--- src/rtl/pixel_pkg.sv ---
// Shared types for the pixel clip/buffer stage.
//   pixel_t       : one plotted pixel (x, y, colour)
//   drain_state_t : done re-timing FSM states
package pixel_pkg;
   typedef struct packed {
      logic [7:0] x;
      logic [6:0] y;
      logic [2:0] colour;
   } pixel_t;

   localparam int SCREEN_W_DEF = 160;
   localparam int SCREEN_H_DEF = 120;
   localparam int PIX_W        = $bits(pixel_t);

   typedef enum logic [1:0] {IDLE, RUN, FLUSH, DONE} drain_state_t;
endpackage

--- src/rtl/pixel_clip_fifo_sync_fifo.sv ---
// First-word-fall-through FIFO with a registered head output.
//   clk, rst  : clock, async active-high reset
//   i_push    : write i_wdata (ignored when full)
//   i_pop     : consume head (ignored when empty)
//   o_rdata   : registered head entry, valid while !o_empty
//   o_full    : DEPTH entries held
//   o_empty   : no entries held
module sync_fifo #(
   parameter int WIDTH = 18,
   parameter int DEPTH = 16
) (
   input  logic             clk,
   input  logic             rst,
   input  logic             i_push,
   input  logic [WIDTH-1:0] i_wdata,
   input  logic             i_pop,
   output logic [WIDTH-1:0] o_rdata,
   output logic             o_full,
   output logic             o_empty
);
   localparam int AW = $clog2(DEPTH);

   logic [WIDTH-1:0] r_mem [DEPTH];
   logic [AW-1:0]    r_wptr, r_rptr;
   logic [AW:0]      r_count;
   logic [WIDTH-1:0] r_head;

   logic             w_push, w_pop;
   logic [AW-1:0]    w_rptr_nxt;
   logic [AW:0]      w_count_nxt;

   assign o_full      = (r_count == (AW+1)'(DEPTH));
   assign o_empty     = (r_count == '0);
   assign w_push      = i_push && !o_full;
   assign w_pop       = i_pop && !o_empty;
   assign w_rptr_nxt  = r_rptr + AW'(w_pop);
   assign w_count_nxt = r_count + (AW+1)'(w_push) - (AW+1)'(w_pop);
   assign o_rdata     = r_head;

   always_ff @(posedge clk) begin
      if (w_push) r_mem[r_wptr] <= i_wdata;
   end

   always_ff @(posedge clk or posedge rst) begin
      if (rst) begin
         r_wptr  <= '0;
         r_rptr  <= '0;
         r_count <= '0;
         r_head  <= '0;
      end else begin
         r_wptr  <= r_wptr + AW'(w_push);
         r_rptr  <= w_rptr_nxt;
         r_count <= w_count_nxt;
         // Preload the next head; a write landing on the new head slot
         // (FIFO empty after this pop) bypasses the memory.
         if (w_count_nxt != '0)
            r_head <= (w_push && (r_wptr == w_rptr_nxt)) ? i_wdata : r_mem[w_rptr_nxt];
      end
   end
endmodule

--- src/rtl/pixel_clip_fifo.sv ---
// Clips off-screen pixels, buffers the rest, and re-times the engine's
// done level so o_drained means "every accepted pixel has left".
//   clk, rst              : clock, async active-high reset
//   i_in_valid/o_in_ready : pixel input handshake (i_in_x/y/colour)
//   i_in_done             : engine finished level
//   o_out_valid/i_out_ready : pixel output handshake (o_out_x/y/colour)
//   o_drained             : done towards LEDR[0]
//   o_clip_count          : saturating count of discarded pixels
module pixel_clip_fifo
   import pixel_pkg::*;
#(
   parameter int DEPTH    = 16,
   parameter int SCREEN_W = SCREEN_W_DEF,
   parameter int SCREEN_H = SCREEN_H_DEF
) (
   input  logic        clk,
   input  logic        rst,
   input  logic        i_in_valid,
   output logic        o_in_ready,
   input  logic [7:0]  i_in_x,
   input  logic [6:0]  i_in_y,
   input  logic [2:0]  i_in_colour,
   input  logic        i_in_done,
   output logic        o_out_valid,
   input  logic        i_out_ready,
   output logic [7:0]  o_out_x,
   output logic [6:0]  o_out_y,
   output logic [2:0]  o_out_colour,
   output logic        o_drained,
   output logic [15:0] o_clip_count
);
   drain_state_t r_state, w_state_nxt;
   logic         r_done_q;
   logic [15:0]  r_clip_count;

   pixel_t w_wdata, w_head;
   logic   w_full, w_empty, w_accept, w_clip, w_leave_done;

   assign w_wdata      = '{x: i_in_x, y: i_in_y, colour: i_in_colour};
   assign o_in_ready   = !rst && !w_full;
   assign w_accept     = i_in_valid && o_in_ready;
   assign w_clip       = (32'(i_in_x) >= SCREEN_W) || (32'(i_in_y) >= SCREEN_H);
   assign w_leave_done = (r_state == DONE) && !i_in_done;

   sync_fifo #(.WIDTH(PIX_W), .DEPTH(DEPTH)) u_fifo (
      .clk     (clk),
      .rst     (rst),
      .i_push  (w_accept && !w_clip),
      .i_wdata (w_wdata),
      .i_pop   (i_out_ready),
      .o_rdata (w_head),
      .o_full  (w_full),
      .o_empty (w_empty)
   );

   assign o_out_valid  = !w_empty;
   assign o_out_x      = w_head.x;
   assign o_out_y      = w_head.y;
   assign o_out_colour = w_head.colour;
   assign o_clip_count = r_clip_count;
   // In FLUSH the buffer-empty condition is already visible, so drained
   // goes high in the same cycle the FSM decides to enter DONE.
   assign o_drained    = (r_state == DONE) || ((r_state == FLUSH) && i_in_done && w_empty);

   always_comb begin
      w_state_nxt = r_state;
      case (r_state)
         IDLE:  if (w_accept || (i_in_done && !r_done_q)) w_state_nxt = RUN;
         RUN:   if (i_in_done) w_state_nxt = FLUSH;
         FLUSH: begin
            if (!i_in_done)   w_state_nxt = IDLE;
            else if (w_empty) w_state_nxt = DONE;
         end
         DONE: begin
            if (!i_in_done)    w_state_nxt = IDLE;
            else if (w_accept) w_state_nxt = FLUSH;
         end
         default: w_state_nxt = IDLE;
      endcase
   end

   always_ff @(posedge clk or posedge rst) begin
      if (rst) begin
         r_state      <= IDLE;
         r_done_q     <= 1'b0;
         r_clip_count <= '0;
      end else begin
         r_state  <= w_state_nxt;
         r_done_q <= i_in_done;
         // Leaving DONE starts a new run, which outranks a same-cycle clip.
         if (w_leave_done)
            r_clip_count <= '0;
         else if (w_accept && w_clip && (r_clip_count != 16'hFFFF))
            r_clip_count <= r_clip_count + 16'd1;
      end
   end
endmodule
--- config.mk ---
export PLATFORM = ihp-sg13g2
export DESIGN_NAME = pixel_clip_fifo
export DESIGN_NICKNAME = d
export VERILOG_FILES = /design/src/rtl/pixel_pkg.sv /design/src/rtl/pixel_clip_fifo_sync_fifo.sv /design/src/rtl/pixel_clip_fifo.sv
export SDC_FILE = /design/constraint.sdc
export NUM_CORES = 1
export LEC_CHECK = 0
export ABC_AREA = 1
export BUFFER_PORTS_ARGS = -buffer_cell sg13g2_buf_4
export CAP_MARGIN = 0
export CORE_ASPECT_RATIO = 1.4
export CORE_MARGIN = 20
export CORE_UTILIZATION = 55
export CTS_CLUSTER_DIAMETER = 100
export DETAILED_ROUTE_END_ITERATION = 12
export PLACE_DENSITY = 0.75
export SLEW_MARGIN = 40
export SYNTH_ARGS = -nofsm -noshare
export SYNTH_HDL_FRONTEND = slang
export SYNTH_SLANG_ARGS = --single-unit
--- constraint.sdc ---
create_clock -name clk -period 3.8 [get_ports clk]
set_input_delay 0.57 -clock clk [delete_from_list [all_inputs] [get_ports clk]]
set_output_delay 0.57 -clock clk [all_outputs]
set_load 0.1 [all_outputs]
==> results of run 1 <==
-- worst max-delay path by stage --
| stage | slack [ns] | to | from |
|---|---|---|---|
| global route | 0.46 | u_fifo.o_rdata[10] | u_fifo.r_count[2] |
| detailed placement | 0.81 | u_fifo.o_rdata[14] | u_fifo.r_count[2] |
| global placement | 0.89 | u_fifo.o_rdata[14] | u_fifo.r_count[2] |
| CTS | 0.79 | u_fifo.o_rdata[14] | u_fifo.r_count[2] |
| floorplan | 1.05 | u_fifo.o_rdata[0] | rst |
| finish | 0.77 | u_fifo.o_rdata[14] | u_fifo.r_count[2] |
-- worst max-delay path: stages, from the launching register on --
cell and delay, ns:
dfrbpq_1 0.21, nor2_2 0.11, nand4_1 0.35, nand3_1 0.14, nor2b_1 0.06, nand2_2 0.05, xor2_1 0.48, buf_2 0.29
xnor2_1 0.10, nand2_1 0.14, buf_1 0.24, buf_2 0.23, buf_1 0.25, nor2_2 0.07, nor2_2 0.08, nand2_2 0.07
nand2_2 0.03
-- cell usage after synthesis --
cell,n
inv_4,3
nand2_2,31
nor2b_2,3
buf_8,13
xor2_1,3
a22oi_1,1
nor2_1,30
xnor2_1,15
buf_1,83
nand4_1,6
a21oi_1,17
nor2b_1,9
o21ai_1,298
buf_2,62
nand2_1,354
nor3_2,2
nand2b_1,164
nand3_1,298
and2_1,2
nor2_2,30
nand3b_1,108
inv_1,62
tiehi,1
a21o_1,2
buf_16,2
and3_1,3
dfrbpq_1,338
a221oi_1,1
nor3_1,5
buf_4,9
-- area by class of cell --
type                            count  area [µm²]
Inverter                           65       370.1
Sequential cell                   338       16560
Timing Repair Buffer              291        2549
Tie cell                          288        2090
Fill cell                        2709       18860
Clock buffer                       58        2435
Multi-Input combinational cell   1382       12500
-- cell families (layout without fill, tap and decap cells) --
| group | count (synthesis) | after routing | synth area share [%] |
|---|---|---|---|
| simple gates | 1045 | 1045 | 29.98 |
| buf+inv | 234 | 414 | 6.627 |
| compound gates | 319 | 319 | 9.342 |
| xor+xnor | 18 | 18 | 0.8393 |
| other cells | 1 | 288 | 0.02331 |
| flops | 338 | 338 | 53.19 |
-- where the power goes --
group / switching [µW] / internal [µW] / total [µW]
registers: 489 / 6750 / 7240
clock network: 1050 / 2040 / 3090
logic: 3070 / 1890 / 4960
total: 4610 / 10700 / 15300
-- metrics by stage --
step                utilization (%)  total power, µW  worst slack [ns]  cells  instance area (µm²)
floorplan                         -            10890             1.053   2242                33210
global placement              61.54            11980            0.8934   2364                34070
detailed placement            61.54            12120            0.8121   2364                34070
CTS                           65.94            15230            0.7873   2422                36510
global route                  65.94            16000            0.4644   2422                36510
finish                        65.94            15290            0.7669   2422                36510
-- flip-flops by register name (all words and copies together) (netlist names) --
name / count
u_fifo.r_wptr: 4
r_state: 2
u_fifo.r_mem: 288
o_clip_count: 16
u_fifo.o_rdata: 18
r_done_q: 1
u_fifo.r_rptr: 4
u_fifo.r_count: 5
-- per-layer routing --
metal	wire length [µm]	up-vias	track usage, %
Metal4	3586	0	0.2295
Metal2	33540	6887	27.98
Metal5	0	-	0
Metal3	28770	554	17.23
Metal1	-	7434	-
==> flow_metrics.env, run 1 <==
export IMPL_worstPathArrival_ns=3.25
export IMPL_ys_ff_latch=338
export IMPL_drv_fanout=0
export IMPL_synth_avg_cell_area_um2=15.92
export IMPL_final_common_cell="nand2_1"
export IMPL_r2r_start="u_fifo.r_count[2]"
export IMPL_cap_violations=0
export IMPL_yosys_warnings=1
export IMPL_grt_pass1_wl_um=101300
export IMPL_setup_viol=0
export IMPL_end_kind="register"
export IMPL_finalCritPeriodShare_pct=79.82
export IMPL_hold_slack_ns=0.2872
export IMPL_core_area_mm2=0.05536
export IMPL_clock_fmax_mhz=329.7
export IMPL_fp_dieH_um=321.5
export IMPL_crit_type="register to register"
export IMPL_fin_crit_ns=3.033
export IMPL_die_area_mm2=0.07751
export IMPL_tightest_slew_ns=0.5781
export IMPL_min_to="u_fifo.r_mem[5][1]"
export IMPL_r2r_end="u_fifo.o_rdata[14]"
export IMPL_syn_to_final_growth_pct=17.26
export IMPL_hp_class="register to register"
export IMPL_wl_per_cell_um=27.21
export IMPL_synth_top_area_cell="dfrbpq_1"
export IMPL_cts_sinks=338
export IMPL_yosys_top_cells_area="dfrbpq_1, nand3_1, o21ai_1"
export IMPL_grt_max_degree=9
export IMPL_rrSetupSlack_ns=0.77
export IMPL_crit_path_start_kind="register"
export IMPL_dpl_hpwl_um=49650
export IMPL_p_per_area_mw_per_mm2=418.7
export IMPL_insertion_delay_ns=0.33
export IMPL_drv_slew=0
export IMPL_outcome="finished clean"
export IMPL_antenna_found_initial=0
export IMPL_final_nets=2441
export IMPL_grt_pass1_vias=14480
export IMPL_gp_congestion=0.5225
export IMPL_num_rows=73
export IMPL_rsz0062_at_grt="false"
export IMPL_drcViolationCount=0
export IMPL_taps=0
export IMPL_rr_worst_depth=16
export IMPL_routed_wl_um=65900
export IMPL_antennaDiodeCount=0
export IMPL_cts_buffer_depth=3
export IMPL_cts_made_buffers=52
export IMPL_finalSetupTns_ns=0
export IMPL_clk_pin_slew_ns=0.03
export IMPL_synth_top_cell_area_share_pct=53.19
export IMPL_chipWidth_um=241.1
export IMPL_clock_skew_ns=0.008893
export IMPL_cts_setup_buffers=0
export IMPL_io_pins=60
export IMPL_via_per_inst=6.142
export IMPL_crit_required_ns=4.01
export IMPL_min_path_cells=2
export IMPL_dr_first_iter_drc_count=936
export IMPL_worst_path_max_fanout=8
export IMPL_ant_nets=0
export IMPL_drive_gt1_share_pct=7.886
export IMPL_cts_tree="built"
export IMPL_portBuffers=59
export IMPL_hold_buffers=0
export IMPL_first_pass_iters=5
export IMPL_syn_area_mm2=0.03113
export IMPL_final_cell_mix="nand2_1, dfrbpq_1, nand3_1, o21ai_1, tiehi"
export IMPL_hold_viol=0
export IMPL_track_usage_pct=11.07
export IMPL_relSlewSlack_pct=76.94
export IMPL_synth_cell_types=30
export IMPL_htreeDepth=3
export IMPL_root_buffer="buf_8"
export IMPL_ys_seq_area_share_pct=53.19
export IMPL_synthCells=1955
export IMPL_vias=14880
export IMPL_initial_core_util_pct=56.23
export IMPL_p_leak_uw=1.404
export IMPL_cts_resized=0
export IMPL_grt_ovfl_total=0
export IMPL_worst_ir_drop_vdd_mv=9.292
export IMPL_holdCritStartpoint="u_fifo.r_mem[5][1]"
No activity file was read; power rests on OpenSTA's default activity.
==> run 2: changes to the inputs <==
clock period = 3 ns   (was 3.8 ns; I/O delays follow)
==> run 2 against run 1 <==
  * Worst hold slack worse by 0.055 ns
  * Core utilization up 0.37 points
  * Register-to-register slack worse by 0.27 ns
==> flow_metrics.env, run 2 (same netlist as run 1, synthesis figures left out) <==
export IMPL_p_leak_uw=1.394
export IMPL_grt_pass1_vias=14590
export IMPL_drv_fanout=0
export IMPL_ant_nets=0
export IMPL_rsz0062_at_grt="false"
export IMPL_hold_buffers=0
export IMPL_final_util_pct=66.31
export IMPL_cts_setup_buffers=0
export IMPL_fin_crit_ns=2.505
export IMPL_grt_pass1_wl_um=101600
export IMPL_track_usage_pct=11.14
export IMPL_syn_to_final_growth_pct=17.92
export IMPL_end_kind="register"
export IMPL_outcome="finished clean"
export IMPL_cap_violations=0
export IMPL_clk_pin_slew_ns=0.03
export IMPL_portBuffers=59
export IMPL_pre_cts_ws_ns=0.3133
export IMPL_gp_congestion=0.5036
export IMPL_finalCritPeriodShare_pct=83.51
export IMPL_antennaDiodeCount=0
export IMPL_relSlewSlack_pct=74.45
export IMPL_cts_buffer_depth=3
export IMPL_worst_ir_drop_vdd_mv=12.71
export IMPL_cts_made_buffers=52
export IMPL_finalSetupTns_ns=0
export IMPL_worst_path_max_fanout=8
export IMPL_power_total_uw=19470
export IMPL_drv_slew=0
export IMPL_final_cell_mix="nand2_1, dfrbpq_1, nand3_1, o21ai_1, tiehi"
export IMPL_crit_required_ns=3.21
export IMPL_routed_wl_um=66000
export IMPL_drcViolationCount=0
export IMPL_core_area_mm2=0.05536
export IMPL_taps=0
export IMPL_hold_viol=0
export IMPL_io_pins=60
export IMPL_crit_type="register to register"
export IMPL_insertion_delay_ns=0.33
export IMPL_drive_gt1_share_pct=8.337
export IMPL_initial_core_util_pct=56.23
export IMPL_dp_cells=2389
export IMPL_final_nets=2466
export IMPL_root_buffer="buf_8"
export IMPL_num_rows=73
export IMPL_antenna_found_initial=0
export IMPL_hp_class="input port to register"
export IMPL_cts_sinks=338
export IMPL_fin_cells=2447
export IMPL_setup_viol=0
export IMPL_via_per_inst=6.083
export IMPL_clock_fmax_mhz=399.1
export IMPL_p_per_area_mw_per_mm2=530.3
export IMPL_die_area_mm2=0.07751
export IMPL_first_pass_iters=5
export IMPL_fp_dieH_um=321.5
export IMPL_cts_tree="built"
export IMPL_grt_max_degree=9
export IMPL_setup_slack_ns=0.4946
export IMPL_top_register="u_fifo.r_mem"
export IMPL_clock_skew_ns=0.01015
export IMPL_chipWidth_um=241.1
export IMPL_cts_resized=0
export IMPL_tightest_slew_ns=0.6407
export IMPL_vias=14880
export IMPL_largest_reg_flops=288
export IMPL_final_common_cell="nand2_1"
export IMPL_dpl_hpwl_um=49800
export IMPL_grt_ovfl_total=0
export IMPL_htreeDepth=3
export IMPL_wl_per_cell_um=26.97
export IMPL_crit_path_start_kind="register"
export IMPL_worstPathArrival_ns=2.72
export IMPL_dr_first_iter_drc_count=899
-- run 2: cell count changes in the layout (fill, tap and decap cells not counted) --
cell,delta
buf_1,+12
buf_2,+13
-- run 2: per-layer routing --
metal   GRT usage (%)  up-vias  routed length, µm
Metal1              -     7484                  -
Metal2          28.05     6897              33520
Metal3          17.39      501              29130
Metal4         0.2687        2               3340
Metal5              0        -                 11
-- run 2: path summary, 6_finish.rpt --
kind                            slack, ns           startpoint                   to  depth (start not counted)
worst max-delay path                 0.49    u_fifo.r_count[2]   u_fifo.o_rdata[11]                         14
worst min-delay path                 0.23            i_in_done             r_done_q                          1
worst max register to register       0.49    u_fifo.r_count[2]   u_fifo.o_rdata[11]                         14
worst min register to register       0.28  u_fifo.r_mem[7][15]  u_fifo.r_mem[7][15]                          2
max in group asynchronous            1.47                  rst   u_fifo.o_rdata[11]                          6
min in group asynchronous            0.54                  rst    u_fifo.o_rdata[0]                          2
-- run 2: cell type report --
cell class                 count  area, µm²
multi-input combinational   1382      12500
inverter                      65      370.1
timing repair buffer         316       2754
tie                          288       2090
sequential                   338      16560
fill                        2680      18650
clock buffer                  58       2435
-- run 2: worst max-delay path, cell delays in order (launching register included) --
cell and delay (ns):
dfrbpq_1 0.21, nor2_2 0.11, nand4_1 0.30, nand2_2 0.10, xnor2_1 0.35, inv_1 0.33, buf_2 0.21, buf_1 0.18
buf_1 0.18, nand3_1 0.09, nand3_1 0.11, nand3_1 0.06, nand3_1 0.08, nand2_1 0.05, nand2_1 0.04
-- run 2: where the power goes --
part	internal [µW]	switching, µW	total, µW
Sequential	8550	604	9160
Combinational	2430	3950	6380
Clock	2580	1350	3930
-- run 2: metrics by stage --
stage | hold slack, ns | cell area (µm²)
floorplan | 0.2656 | 33210
global placement | 0.2755 | 34280
detailed placement | 0.2786 | 34280
CTS | 0.1950 | 36710
global route | 0.1784 | 36710
finish | 0.2326 | 36710
==> run 3: changes to the inputs <==
PLACE_DENSITY = 0.78   (was 0.75)
clock period = 2.3 ns   (was 3 ns; I/O delays follow)
==> run 3 against run 2 <==
  * Cell count grew 0.74%
  * Routed wire length shrank 2.6%
  * Non-clock buffer count grew 18
  * Die area is the same
  * Register-to-register slack lost 0.33 ns
  * Power grew 31%
  * Via count grew 1.0%
  * Largest cell class unchanged
  * Global-route usage shrank 0.28 points
  * Setup slack lost 0.33 ns
  * Worst hold slack lost 0.12 ns
  * Sequential cell count is the same
  * Critical endpoint is now u_fifo.o_rdata[0]
==> flow_metrics.env, run 3 (same netlist as run 1, synthesis figures left out) <==
export IMPL_cp_slowest_cell="dfrbpq_1"
export IMPL_final_nets=2484
export IMPL_crit_cells=15
export IMPL_crit_family="simple AND/OR/NAND/NOR gates"
export IMPL_worst_ir_drop_vdd_mv=20.76
export IMPL_clock_fmax_mhz=468.9
export IMPL_vias=15040
export IMPL_r2r_start="u_fifo.r_count[2]"
export IMPL_die_area_mm2=0.07751
export IMPL_max_stage_delay_ns=0.22
export IMPL_path_buf_inv=3
export IMPL_track_usage_pct=10.86
export IMPL_io_pins=60
export IMPL_holdCritStartpoint="i_in_done"
export IMPL_rrSetupSlack_ns=0.17
export IMPL_startpoint="u_fifo.r_count[2]"
export IMPL_htreeDepth=3
export IMPL_antenna_found_initial=0
export IMPL_crit_path_start_kind="register"
export IMPL_cap_violations=0
export IMPL_initial_core_util_pct=56.23
export IMPL_end_kind="register"
export IMPL_place_area_mm2=0.03462
export IMPL_drive_gt1_share_pct=9.939
export IMPL_wl_per_cell_um=26.08
export IMPL_r2r_end="u_fifo.o_rdata[0]"
export IMPL_fin_crit_ns=2.132
export IMPL_num_rows=73
export IMPL_crit_required_ns=2.51
export IMPL_rr_worst_depth=15
export IMPL_setup_viol=0
export IMPL_clk_pin_slew_ns=0.03
export IMPL_drcViolationCount=0
export IMPL_hold_viol=0
export IMPL_via_per_inst=6.100
export IMPL_cts_made_buffers=52
export IMPL_p_per_area_mw_per_mm2=687.9
export IMPL_crit_chain="nor2_2, nand4_1, nand3_1, nor2b_1, nand2_2, buf_1, buf_1, buf_2, nand3b_1, nand3_1, nand3_1, nand3_1, nand3_1, nand2_2, nand2_2"
export IMPL_chipWidth_um=241.1
export IMPL_finalCritPeriodShare_pct=92.71
export IMPL_ant_nets=0
export IMPL_grt_pass1_wl_um=100400
export IMPL_fill_cells=2661
export IMPL_drv_fanout=0
export IMPL_drv_slew=0
export IMPL_register_area_mm2=0.01656
export IMPL_cts_buffer_depth=3
export IMPL_routed_wl_um=64290
export IMPL_relSlewSlack_pct=81.75
export IMPL_root_buffer="buf_8"
export IMPL_grt_pass1_vias=14730
export IMPL_antennaDiodeCount=0
export IMPL_gp_congestion=0.5095
export IMPL_grt_util_metal3_pct=15.78
export IMPL_grt_ovfl_total=0
export IMPL_top_register="u_fifo.r_mem"
export IMPL_syn_to_final_growth_pct=19.13
export IMPL_dpl_hpwl_um=48680
export IMPL_portBuffers=59
export IMPL_clock_skew_ns=0.01218
export IMPL_insertion_delay_ns=0.34
export IMPL_taps=0
export IMPL_cts_tree="built"
export IMPL_crit_type="register to register"
export IMPL_fin_area_mm2=0.03709
export IMPL_worstPathArrival_ns=2.35
export IMPL_first_pass_iters=5
export IMPL_use_metal2_pct=28.98
export IMPL_finalSetupTns_ns=0
export IMPL_tightest_slew_ns=0.4576
export IMPL_cp_common_cell="nand3_1"
export IMPL_worst_path_max_fanout=8
export IMPL_multiInputGateArea_mm2=0.01250
export IMPL_dr_first_iter_drc_count=1019
export IMPL_largest_reg_flops=288
export IMPL_final_cell_mix="nand2_1, dfrbpq_1, nand3_1, o21ai_1, tiehi"
export IMPL_fp_dieH_um=321.5
export IMPL_final_common_cell="nand2_1"
export IMPL_p_leak_uw=1.383
export IMPL_core_area_mm2=0.05536
export IMPL_outcome="finished clean"
export IMPL_crit_path_end="u_fifo.o_rdata[0]"
export IMPL_grt_busiest_layer="Metal2"
export IMPL_hp_class="input port to register"
export IMPL_metal4_usage_pct=0.1399
export IMPL_grt_max_degree=9
export IMPL_cts_sinks=338
-- run 3: cell types whose count changed in the layout (fill, tap and decap cells not counted), sizes merged --
cell / delta
buf: +18
-- run 3: power breakdown --
part,switching (µW),internal (µW)
registers,802,11200
logic,5060,3350
clock network,1760,3360
total,7610,17900
-- run 3: how the worst min path moves through the flow --
stage	to	slack, ns	depth (start not counted)
after floorplan	u_fifo.r_mem[12][0]	0.27	2
after global routing	r_done_q	0.07	1
after detailed placement	u_fifo.r_mem[3][15]	0.28	2
final	r_done_q	0.11	1
after global placement	u_fifo.r_mem[7][6]	0.27	2
after CTS	r_done_q	0.08	1
-- run 3: final cells by class --
| type | count | area share, % |
|---|---|---|
| clock buffers | 58 | 6.566 |
| flip-flops and latches | 338 | 44.65 |
| tie cells | 288 | 5.636 |
| repair buffers | 334 | 8.434 |
| multi-input cells | 1382 | 33.71 |
| inverters | 65 | 1.003 |
-- run 3: timing repair --
item                                    4_1_cts  5_1_grt
hold endpoints to repair                      0        0
hold buffers                                  0        0
endpoints found under the setup margin        0       11
setup buffers                                 0        3
gates resized for setup                       0        2
-- run 3: routing by layer --
layer	share of wire (%)	wire [µm]
Metal2	53	34140
Metal4	5.6	3623
Metal3	41	26460
Metal5	0.095	61
-- run 3: through the flow --
stage | hold WS [ns] | utilization, % | power [µW] | worst slack [ns] | std cells
2_1_floorplan | 0.2656 | - | 17990 | 0.2378 | 2242
3_3_place_gp | 0.2745 | 62.54 | 20010 | 0.2337 | 2404
3_5_place_dp | 0.2788 | 62.54 | 20300 | 0.1400 | 2404
4_1_cts | 0.08318 | 66.94 | 25450 | 0.1220 | 2462
5_1_grt | 0.06574 | 66.99 | 26750 | -0.004420 | 2465
6_report | 0.1125 | 66.99 | 25510 | 0.1676 | 2465
